### config.mk
export PLATFORM = asap7
export DESIGN_NAME = hoeraa
export DESIGN_NICKNAME = d
export VERILOG_FILES = /design/src/rtl/hoeraa.sv
export SDC_FILE = /design/constraint.sdc
export NUM_CORES = 1
export LEC_CHECK = 0
export BUFFER_PORTS_ARGS = -buffer_cell BUFx4_ASAP7_75t_R
export CAP_MARGIN = 10
export CORE_ASPECT_RATIO = 0.9
export CORE_MARGIN = 2.5
export CORE_UTILIZATION = 36
export CORNER = TC
export CTS_CLUSTER_DIAMETER = 10
export DETAILED_ROUTE_END_ITERATION = 7
export GPL_ROUTABILITY_DRIVEN = 0
export SYNTH_ARGS = -nofsm -noshare
export SYNTH_HDL_FRONTEND = slang
export SYNTH_SLANG_ARGS = --single-unit
### constraint.sdc
# times in ps, capacitances in fF
create_clock -name clk -period 710 [get_ports clk]
set_clock_uncertainty 15 [all_clocks]
set_input_delay 213 -clock clk [delete_from_list [all_inputs] [get_ports clk]]
set_output_delay 213 -clock clk [all_outputs]
set_load 0.5 [all_outputs]
### src/rtl/hoeraa.sv
// HOERAA approximate adder: exact ripple-carry upper part, OR-based lower part
// with a single-bit error-reduction term, registered with one cycle of latency.
module hoeraa #(
    parameter int unsigned N = 16,
    parameter int unsigned K = 7
) (
    input  logic         clk,
    input  logic         rst_n,
    input  logic         in_valid,
    input  logic [N-1:0] X,
    input  logic [N-1:0] Y,
    output logic [N-1:0] S,
    output logic         Co,
    output logic         out_valid
);

    logic         cin;
    logic         g;
    logic         co_c;
    logic [N-1:0] sum_c;
    logic [N-K:0] carry;

    always_comb begin
        sum_c = '0;
        carry = '0;
        cin   = X[K-1] & Y[K-1];
        g     = X[K-2] & Y[K-2];

        // Lower part: no carry chain; G saturates the bits below K-1.
        sum_c[K-1] = (X[K-1] ^ Y[K-1]) | g;
        for (int unsigned i = 0; i < K - 1; i++) begin
            sum_c[i] = X[i] | Y[i] | g;
        end

        carry[0] = cin;
        for (int unsigned i = 0; i < N - K; i++) begin
            sum_c[K+i]  = X[K+i] ^ Y[K+i] ^ carry[i];
            carry[i+1]  = (X[K+i] & Y[K+i]) | (carry[i] & (X[K+i] ^ Y[K+i]));
        end
        co_c = carry[N-K];
    end

    always_ff @(posedge clk or negedge rst_n) begin
        if (!rst_n) begin
            S         <= '0;
            Co        <= 1'b0;
            out_valid <= 1'b0;
        end else begin
            out_valid <= in_valid;
            if (in_valid) begin
                S  <= sum_c;
                Co <= co_c;
            end
        end
    end

endmodule

==> qor.yml, run 1 <==
route:
  antenna_left: 0
  drc: 0
  finalWirelength_um: 352
  viasPerCell: 4.91
  vias: 1017
  wl_per_cell_um: 1.70
  first_pass_iters: 2
  drtIter0Drc: 4
setup_path:
  r2r_cells: 2
  end_kind: "flip-flop"
  crit_path_start_kind: "primary input"
  rrSetupSlack_ps: 582
  startpoint: "X[6]"
  crit_type: "primary input to flip-flop"
  arrival_ps: 663
  r2r_end: "S[10]"
  max_stage_delay_ps: 46
  crit_path_top_delay_cell: "FAx1"
  path_max_fanout: 2
  reg2reg_from: "S[10]"
  cp.required_ps: 723
  cp_common_cell: "FAx1"
  crit_end: "S[15]"
  path_cells: "BUFx4, AND2x2, FAx1, INVx1, FAx1, INVx1, FAx1, INVx1, FAx1, INVx1, FAx1, INVx1, FAx1, INVx1, FAx1, INVx1, FAx1, INVx1, FAx1, NAND2x1, OA21x2"
sta:
  holdWs_ps: 55.4
  worst_pin_slew_ps: 82.4
  hold_violations: 0
  timing.slew.headroom: 0.743
  setup_viol: 0
  final.min_clock_period_ps: 650
  post-route-period-util: 0.915
  fmax_mhz: 1540
  rsz0062_at_grt: "false"
  fin_setup_tns_ps: 0
  slew_violations: 0
clock_tree:
  hold_buffers: 0
  postCtsResizedCells: 0
  cts_buffers: 3
  clkTransAtPathRegs_ps: 31
  clock-sinks: 18
  cts_setup_buffers: 0
  cts-htree-levels: 1
  cts_buffer_depth: 2
  cts-root-buf: "BUFx2"
  cts_tree: "done"
  clk_latency_ps: 45
layout:
  drive_gt1_frac: 0.467
  layout_common_cells: "52 x BUFx4, 26 x INVx1, 18 x DFFASRHQNx1, 18 x TIEHIx1, 17 x OA21x2"
  layout_commonest_cell: "BUFx4"
  areaGrowthSynthToFinish_pct: 50.8
  fill_cells: 225
  stdcell_area_sq_um: 21.3
  nets: 210
  diodes: 0
placement:
  postPlaceCellArea_sq_um: 20.9
  dp_hpwl_um: 307
  io_buffer_count: 52
power:
  vdd_drop_max_mv: 0.963
  total_power_mw: 0.0806
  p_leak_nw: 15.1
  power-per-cell-area_nw_per_um2: 3790
logic_synthesis:
  synth_area_leaders: "DFFASRHQNx1 48%, FAx1 13%, OA21x2 12%"
  ys_seq_elements: 18
  synth_cell_type_count: 14
  ys_warn_count: 1
  postSynthAreaPerCell_sq_um: 0.149
  synth_top_area_cell: "DFFASRHQNx1"
  netlist_area_sq_um: 14.1
  postSynthCellCount: 95
  yosysTopAreaCellShare: 0.483
  ys_seq_area_frac: 0.483
job:
  drv_cap: 0
global_route:
  grt.overflow.total: 0
  grt_pass1_wl_um: 548
  grt_max_degree: 30
  grt_pass1_vias: 1047
  grt_util_all_layers: 0.0344
floorplanning:
  ios: 53
  die_x_um: 11.6
  start_util: 0.381
  dieArea_sq_um: 127
  coreArea_sq_um: 37.0
  dieHeight_um: 10.9
  num_rows: 21
worst_hold_path:
  hold_class: "flip-flop to flip-flop"
run_status:
  outcome: "complete, no violations"
==> cell usage after synthesis <==
master / instances
BUFx12f: 1
OA21x2: 17
TIEHIx1: 1
XOR2x2: 1
INVx1: 26
BUFx3: 1
AND2x2: 2
BUFx6f: 1
OR3x1: 2
FAx1: 9
OR4x1: 5
NAND2x1: 10
INVx8: 1
DFFASRHQNx1: 18
==> report_power, final <==
group	switching, mW	internal (mW)	total (mW)	leakage (nW)
registers	0.00119	0.0312	0.0324	3.43
logic	0.0119	0.0179	0.0298	11.3
clock network	0.00932	0.00907	0.0184	0.443
total	0.0224	0.0582	0.0806	15.1
==> through the flow <==
step | instances | setup WS (ps) | utilization
final | 207 | 60.1 | 0.575
after global routing | 207 | 31.7 | 0.575
after CTS | 207 | 55.8 | 0.575
after detailed placement | 203 | 7.70 | 0.564
after global placement | 203 | 8.43 | 0.564
after floorplan | 112 | 54.9 | -
==> flip-flops by register name, summed over array words and instances (netlist names) <==
name / flops
out_valid: 1
S: 16
Co: 1
==> how the worst min path moves through the flow <==
| stage | from | cells after the start | to |
|---|---|---|---|
| after floorplan | S[13] | 2 | S[13] |
| after global placement | S[13] | 2 | S[13] |
| after detailed placement | S[13] | 2 | S[13] |
| after CTS | S[13] | 2 | S[13] |
| after global routing | S[7] | 2 | S[7] |
| final | S[13] | 2 | S[13] |
==> routing by layer <==
metal | GRT usage | vias up | routed length, um
M2 | 0.0676 | 528 | 123
M7 | 0 | - | 0
M3 | 0.0509 | 81 | 126
M5 | 0.0187 | 0 | 25
M4 | 0.0366 | 22 | 76
M1 | - | 386 | -
M6 | 0 | 0 | 0
==> cell type report <==
| cell class | instances | area (sq um) | area share |
|---|---|---|---|
| Sequential cell | 18 | 6.82 | 0.321 |
| Multi-Input combinational cell | 46 | 5.47 | 0.257 |
| Timing Repair Buffer | 52 | 5.31 | 0.249 |
| Inverter | 27 | 1.28 | 0.0603 |
| Tap cell | 42 | 1.22 | 0.0575 |
| Tie cell | 18 | 0.787 | 0.0370 |
| Clock buffer | 4 | 0.394 | 0.0185 |
==> worst max-delay path: cells and delay by family <==
kind / cells / cell delay [ps]
compound gates: 1 / 24
fa+ha+maj: 9 / 223
simple gates: 2 / 42
buf+inv: 9 / 160
==> cells by family after synthesis <==
| kind of cell | count (synthesis) | synth area share |
|---|---|---|
| buffers and inverters | 30 | 0.126 |
| xor gates and xnor gates | 1 | 0.0114 |
| adders and majority gates | 9 | 0.130 |
| other | 1 | 0.00310 |
| AOI/OAI and AO/OA | 17 | 0.123 |
| and+or+nand+nor | 19 | 0.123 |
| DFF | 18 | 0.483 |
(Power assumes the default switching activity.)
==> run 2, diff against run 1 <==
--- a/config.mk
+++ b/config.mk
@@ -14,6 +14,7 @@
 export CTS_CLUSTER_DIAMETER = 10
 export DETAILED_ROUTE_END_ITERATION = 7
 export GPL_ROUTABILITY_DRIVEN = 0
+export RECOVER_POWER = 25
 export SYNTH_ARGS = -nofsm -noshare
 export SYNTH_HDL_FRONTEND = slang
 export SYNTH_SLANG_ARGS = --single-unit
==> qor.yml, run 2 (synthesis gave the netlist of run 1 again) <==
sta:
  worst_pin_slew_ps: 84.0  # +1.65 ps
  fin_setup_tns_ps: 0  # unchanged
  final.min_clock_period_ps: 650  # +0.0770 ps
  timing.slew.headroom: 0.737  # -0.00517
  post-route-period-util: 0.915  # about the same
  hold_violations: 0  # unchanged
  rsz0062_at_grt: "false"
  fmax_mhz: 1540  # about the same
  slew_violations: 0  # unchanged
  setup_viol: 0  # unchanged
layout:
  largest_register_ffs: 16  # unchanged
  utilization: 0.574  # -0.000787
  layout_commonest_cell: "BUFx4"
  largest_register: "S"
  reg_top3: "S x16, Co x1, out_valid x1"
  nets: 210  # unchanged
  areaGrowthSynthToFinish_pct: 50.6
  drive_gt1_frac: 0.467  # unchanged
  layout_common_cells: "51 x BUFx4, 26 x INVx1, 18 x DFFASRHQNx1, 18 x TIEHIx1, 17 x OA21x2"
  diodes: 0  # unchanged
setup_path:
  path_cells: "BUFx4, AND2x2, FAx1, INVx1, FAx1, INVx1, FAx1, INVx1, FAx1, INVx1, FAx1, INVx1, FAx1, INVx1, FAx1, INVx1, FAx1, INVx1, FAx1, NAND2x1, OA21x2"
  r2r_end: "S[10]"
  reg2reg_from: "S[10]"
  cp_common_cell: "FAx1"
  crit_path_top_delay_cell: "FAx1"
  cp.buffers_inverters: 9  # unchanged
  cp_top_family: "adder cells"
  crit_path_start_kind: "primary input"
  r2r_cells: 2  # unchanged
  arrival_ps: 663  # about the same
  rrSetupSlack_ps: 582  # about the same
  crit_type: "primary input to flip-flop"
  cp.required_ps: 723  # about the same
  max_stage_delay_ps: 46  # about the same
  path_max_fanout: 2  # unchanged
  end_kind: "flip-flop"
  startpoint: "X[6]"
power:
  power-per-cell-area_nw_per_um2: 3790  # +0.14%
  vdd_drop_max_mv: 0.962  # about the same
  p_leak_nw: 15.1  # -0.34%
worst_hold_path:
  holdPathStages: 2  # unchanged
  min_to: "S[5]"
  hold_class: "flip-flop to flip-flop"
  min_from: "S[5]"
clock_tree:
  clkTransAtPathRegs_ps: 32  # about the same
  clk_latency_ps: 45  # about the same
  cts_setup_buffers: 0  # unchanged
  hold_buffers: 0  # unchanged
  cts-root-buf: "BUFx2"
  cts_tree: "done"
  cts_buffers: 3  # unchanged
  postCtsResizedCells: 0  # unchanged
  clock-sinks: 18  # unchanged
  cts_buffer_depth: 2  # unchanged
  cts-htree-levels: 1  # unchanged
global_route:
  m4_usage: 0.0366  # unchanged
  m2_usage: 0.0676  # unchanged
  use_m3: 0.0509  # unchanged
  grt_busiest_layer: "M2"
  grt_max_degree: 30  # unchanged
  grt.overflow.total: 0  # unchanged
  grt_pass1_vias: 1047  # unchanged
  grt_pass1_wl_um: 548  # unchanged
  grt_util_all_layers: 0.0344  # unchanged
route:
  finalWirelength_um: 353  # +0.28%
  first_pass_iters: 2  # unchanged
  antenna_left: 0  # unchanged
  vias: 1012  # -0.49%
  viasPerCell: 4.89  # -0.49%
  drc: 0  # unchanged
  routed-wl-m4_um: 72  # -5.3%
  wl_per_cell_um: 1.71  # +0.28%
  wl_m2_um: 123  # unchanged
  dr_wl_m3_um: 132  # +4.8%
  drtIter0Drc: 4  # unchanged
floorplanning:
  coreArea_sq_um: 37.0  # unchanged
  dieHeight_um: 10.9  # unchanged
  ios: 53  # unchanged
  die_x_um: 11.6  # unchanged
  dieArea_sq_um: 127  # unchanged
  start_util: 0.381  # unchanged
  num_rows: 21  # unchanged
run_status:
  outcome: "complete, no violations"
placement:
  dp_hpwl_um: 307  # unchanged
  io_buffer_count: 52  # unchanged
job:
  drv_cap: 0  # unchanged
-- run 2: area by class of cell --
cell class | instances | area, sq um
repair buffers | 52 | 5.28
well taps | 42 | 1.22
multi-input cells | 46 | 5.47
clock buffers | 4 | 0.394
inverters | 27 | 1.28
flip-flops and latches | 18 | 6.82
tie cells | 18 | 0.787
fillers | 226 | 15.8
-- run 2: per-stage QoR --
| stage | worst slack (ps) | total power, mW | area (sq um) | std cells | hold WS, ps |
|---|---|---|---|---|---|
| 2_1_floorplan | 54.9 | 0.0491 | 14.9 | 112 | 55.7 |
| 3_3_place_gp | 8.43 | 0.0634 | 20.9 | 203 | 56.4 |
| 3_5_place_dp | 7.70 | 0.0635 | 20.9 | 203 | 57.1 |
| 4_1_cts | 55.8 | 0.0814 | 21.3 | 207 | 55.4 |
| 5_1_grt | 31.7 | 0.0837 | 21.3 | 207 | 56.5 |
| 6_report | 60.0 | 0.0806 | 21.3 | 207 | 55.3 |
-- run 2: worst max path at each step --
stage | endpoint | slack (ps) | cells after the start
global route | S[15] | 32 | 21
floorplan | S[15] | 55 | 20
finish | S[15] | 60 | 21
global placement | S[15] | 8 | 21
CTS | S[15] | 56 | 21
detailed placement | S[15] | 8 | 21
-- run 2: metal layers --
layer  up-vias  part of all wire
M6           0                 0
M5           0             0.071
M1         386                 -
M3          75              0.37
M7           -                 0
M2         529              0.35
M4          22              0.20
-- run 2: power by group --
group          switching (mW)  internal (mW)  total [mW]
Clock                 0.00938        0.00908      0.0185
Combinational          0.0119         0.0178      0.0297
Sequential            0.00119         0.0312      0.0324
Total                  0.0224         0.0581      0.0806
-- run 2: worst register-to-register path, stage delays in order, from the launching register on --
cell	delay, ps
DFFASRHQNx1	63
INVx1	15
OA21x2	23
==> run 3, diff against run 2 <==
--- a/config.mk
+++ b/config.mk
@@ -9,11 +9,12 @@
 export CAP_MARGIN = 10
 export CORE_ASPECT_RATIO = 0.9
 export CORE_MARGIN = 2.5
-export CORE_UTILIZATION = 36
+export CORE_UTILIZATION = 40
 export CORNER = TC
 export CTS_CLUSTER_DIAMETER = 10
 export DETAILED_ROUTE_END_ITERATION = 7
 export GPL_ROUTABILITY_DRIVEN = 0
+export PLACE_DENSITY = 0.7
 export RECOVER_POWER = 25
 export SYNTH_ARGS = -nofsm -noshare
 export SYNTH_HDL_FRONTEND = slang
==> qor.yml, run 3 (synthesis gave the netlist of run 1 again) <==
sta:
  hold_violations: 0  # unchanged
  final.min_clock_period_ps: 655  # +4.80 ps
  slew_violations: 0  # unchanged
  timing.slew.headroom: 0.750  # +0.0129
  holdWs_ps: 55.1  # -0.170 ps
  post-route-period-util: 0.922  # +0.00676
  fin_setup_tns_ps: 0  # unchanged
  setup_viol: 0  # unchanged
  fmax_mhz: 1530  # -0.73%
  rsz0062_at_grt: "false"
  worst_pin_slew_ps: 79.9  # -4.13 ps
floorplanning:
  die_x_um: 11.3  # -2.9%
  coreArea_sq_um: 33.5  # -9.5%
  dieArea_sq_um: 120  # -5.6%
  start_util: 0.421  # +0.0399
  ios: 53  # unchanged
  num_rows: 20  # -4.8%
  dieHeight_um: 10.6  # -2.8%
setup_path:
  crit_path_start_kind: "primary input"
  max_stage_delay_ps: 46  # about the same
  crit_path_top_delay_cell: "FAx1"
  cp_common_cell: "FAx1"
  path_cells: "BUFx4, AND2x2, FAx1, INVx1, FAx1, INVx1, FAx1, INVx1, FAx1, INVx1, FAx1, INVx1, FAx1, INVx1, FAx1, INVx1, FAx1, INVx1, FAx1, NAND2x1, OA21x2"
  end_kind: "flip-flop"
  arrival_ps: 668  # +5 ps
  crit_type: "primary input to flip-flop"
  path_max_fanout: 2  # unchanged
  cp.required_ps: 723  # about the same
power:
  clkPwrFrac: 0.227  # -0.002
  swShare: 0.278  # -0.000707
  p_leak_nw: 15.1  # unchanged
  pwr-share-seq: 0.402  # about the same
  p_comb_frac: 0.371  # +0.002
  vdd_drop_max_mv: 1.12  # +16%
  power-per-cell-area_nw_per_um2: 3800  # +0.18%
  total_power_mw: 0.0805  # about the same
  power_switching_mw: 0.0224  # -0.35%
  p_int_mw: 0.0581  # about the same
layout:
  reg_top3: "S x16, Co x1, out_valid x1"
  stdcell_area_sq_um: 21.2  # -0.27%
  largest_register: "S"
  diodes: 0  # unchanged
  layout_commonest_cell: "BUFx4"
  layout_common_cells: "51 x BUFx4, 26 x INVx1, 18 x DFFASRHQNx1, 18 x TIEHIx1, 17 x OA21x2"
  multiInputGateArea_sq_um: 5.47  # unchanged
  seqCellArea_sq_um: 6.82  # unchanged
  areaGrowthSynthToFinish_pct: 50.2
  largest_register_ffs: 16  # unchanged
  drive_gt1_frac: 0.467  # unchanged
  fill_cells: 206  # -8.8%
  nets: 210  # unchanged
clock_tree:
  postCtsResizedCells: 0  # unchanged
  cts-root-buf: "BUFx2"
  clock-sinks: 18  # unchanged
  hold_buffers: 0  # unchanged
  clkTransAtPathRegs_ps: 30  # -2 ps
  clk_latency_ps: 45  # about the same
  cts_tree: "done"
  cts-htree-levels: 1  # unchanged
  cts_buffers: 3  # unchanged
  cts_setup_buffers: 0  # unchanged
  cts_buffer_depth: 2  # unchanged
route:
  drtIter0Drc: 40  # +36
  wl_per_cell_um: 1.78  # +4.4%
  viasPerCell: 5.07  # +3.7%
  finalWirelength_um: 365  # +3.4%
  first_pass_iters: 2  # unchanged
  antenna_left: 0  # unchanged
  routed-wl-m4_um: 56  # -22%
  dr_wl_m3_um: 141  # +6.8%
  drc: 0  # unchanged
  vias: 1039  # +2.7%
  wl_m2_um: 115  # -6.5%
  dr.max_layer_used: "M5"
run_status:
  outcome: "complete, no violations"
placement:
  postPlaceCellArea_sq_um: 20.8  # -0.28%
  dp_hpwl_um: 316  # +2.7%
  io_buffer_count: 52  # unchanged
global_route:
  grt_pass1_wl_um: 561  # +2.4%
  grt_max_degree: 30  # unchanged
  grt_util_all_layers: 0.0387  # +0.00431
  grt.overflow.total: 0  # unchanged
  grt_pass1_vias: 1115  # +6.5%
job:
  drv_cap: 0  # unchanged
worst_hold_path:
  hold_class: "flip-flop to flip-flop"
## run 3: worst paths after layout
kind | cells past startpoint | to | slack, ps | from
max reg2reg | 2 | S[8] | 582 | S[8]
max in group asynchronous | 1 | S[12] | 501 | rst_n
max | 21 | S[15] | 55 | X[6]
min in group asynchronous | 1 | S[1] | 155 | rst_n
min | 2 | S[13] | 55 | S[13]
min reg2reg | 2 | S[13] | 55 | S[13]
## run 3: critical path: cells and delay by family
kind | cells | cell delay, ps
adder cells (fa/ha/maj) | 9 | 225
buffers and inverters | 9 | 162
AND/OR/NAND/NOR | 2 | 42
AO/OA/AOI/OAI | 1 | 24
## run 3: per-stage QoR
stage               cells  setup slack (ps)  utilization
floorplan             112              54.9            -
global placement      201              7.95        0.621
detailed placement    201              4.92        0.621
CTS                   205              53.6        0.633
global route          205              28.2        0.632
finish                205              55.2        0.632
## run 3: cell type report
| cell class | count | area share |
|---|---|---|
| Sequential cell | 18 | 0.322 |
| Multi-Input combinational cell | 46 | 0.258 |
| Timing Repair Buffer | 52 | 0.249 |
| Inverter | 27 | 0.0605 |
| Tap cell | 40 | 0.0550 |
| Tie cell | 18 | 0.0371 |
| Clock buffer | 4 | 0.0186 |
## run 3: power groups by stage
stage	Combinational (mW)	Clock (mW)	Sequential, mW
after global placement	0.0301	0	0.0332
after detailed placement	0.0303	0	0.0333
after global routing	0.0318	0.0198	0.0325
after floorplan	0.0160	0	0.0331
final	0.0299	0.0183	0.0324
after CTS	0.0305	0.0187	0.0324
## run 3: per-layer routing
metal | global-route usage | vias up
M7 | 0 | -
M6 | 0 | 0
M5 | 0.0364 | 0
M4 | 0.0274 | 30
M3 | 0.0628 | 72
M2 | 0.0682 | 551
M1 | - | 386
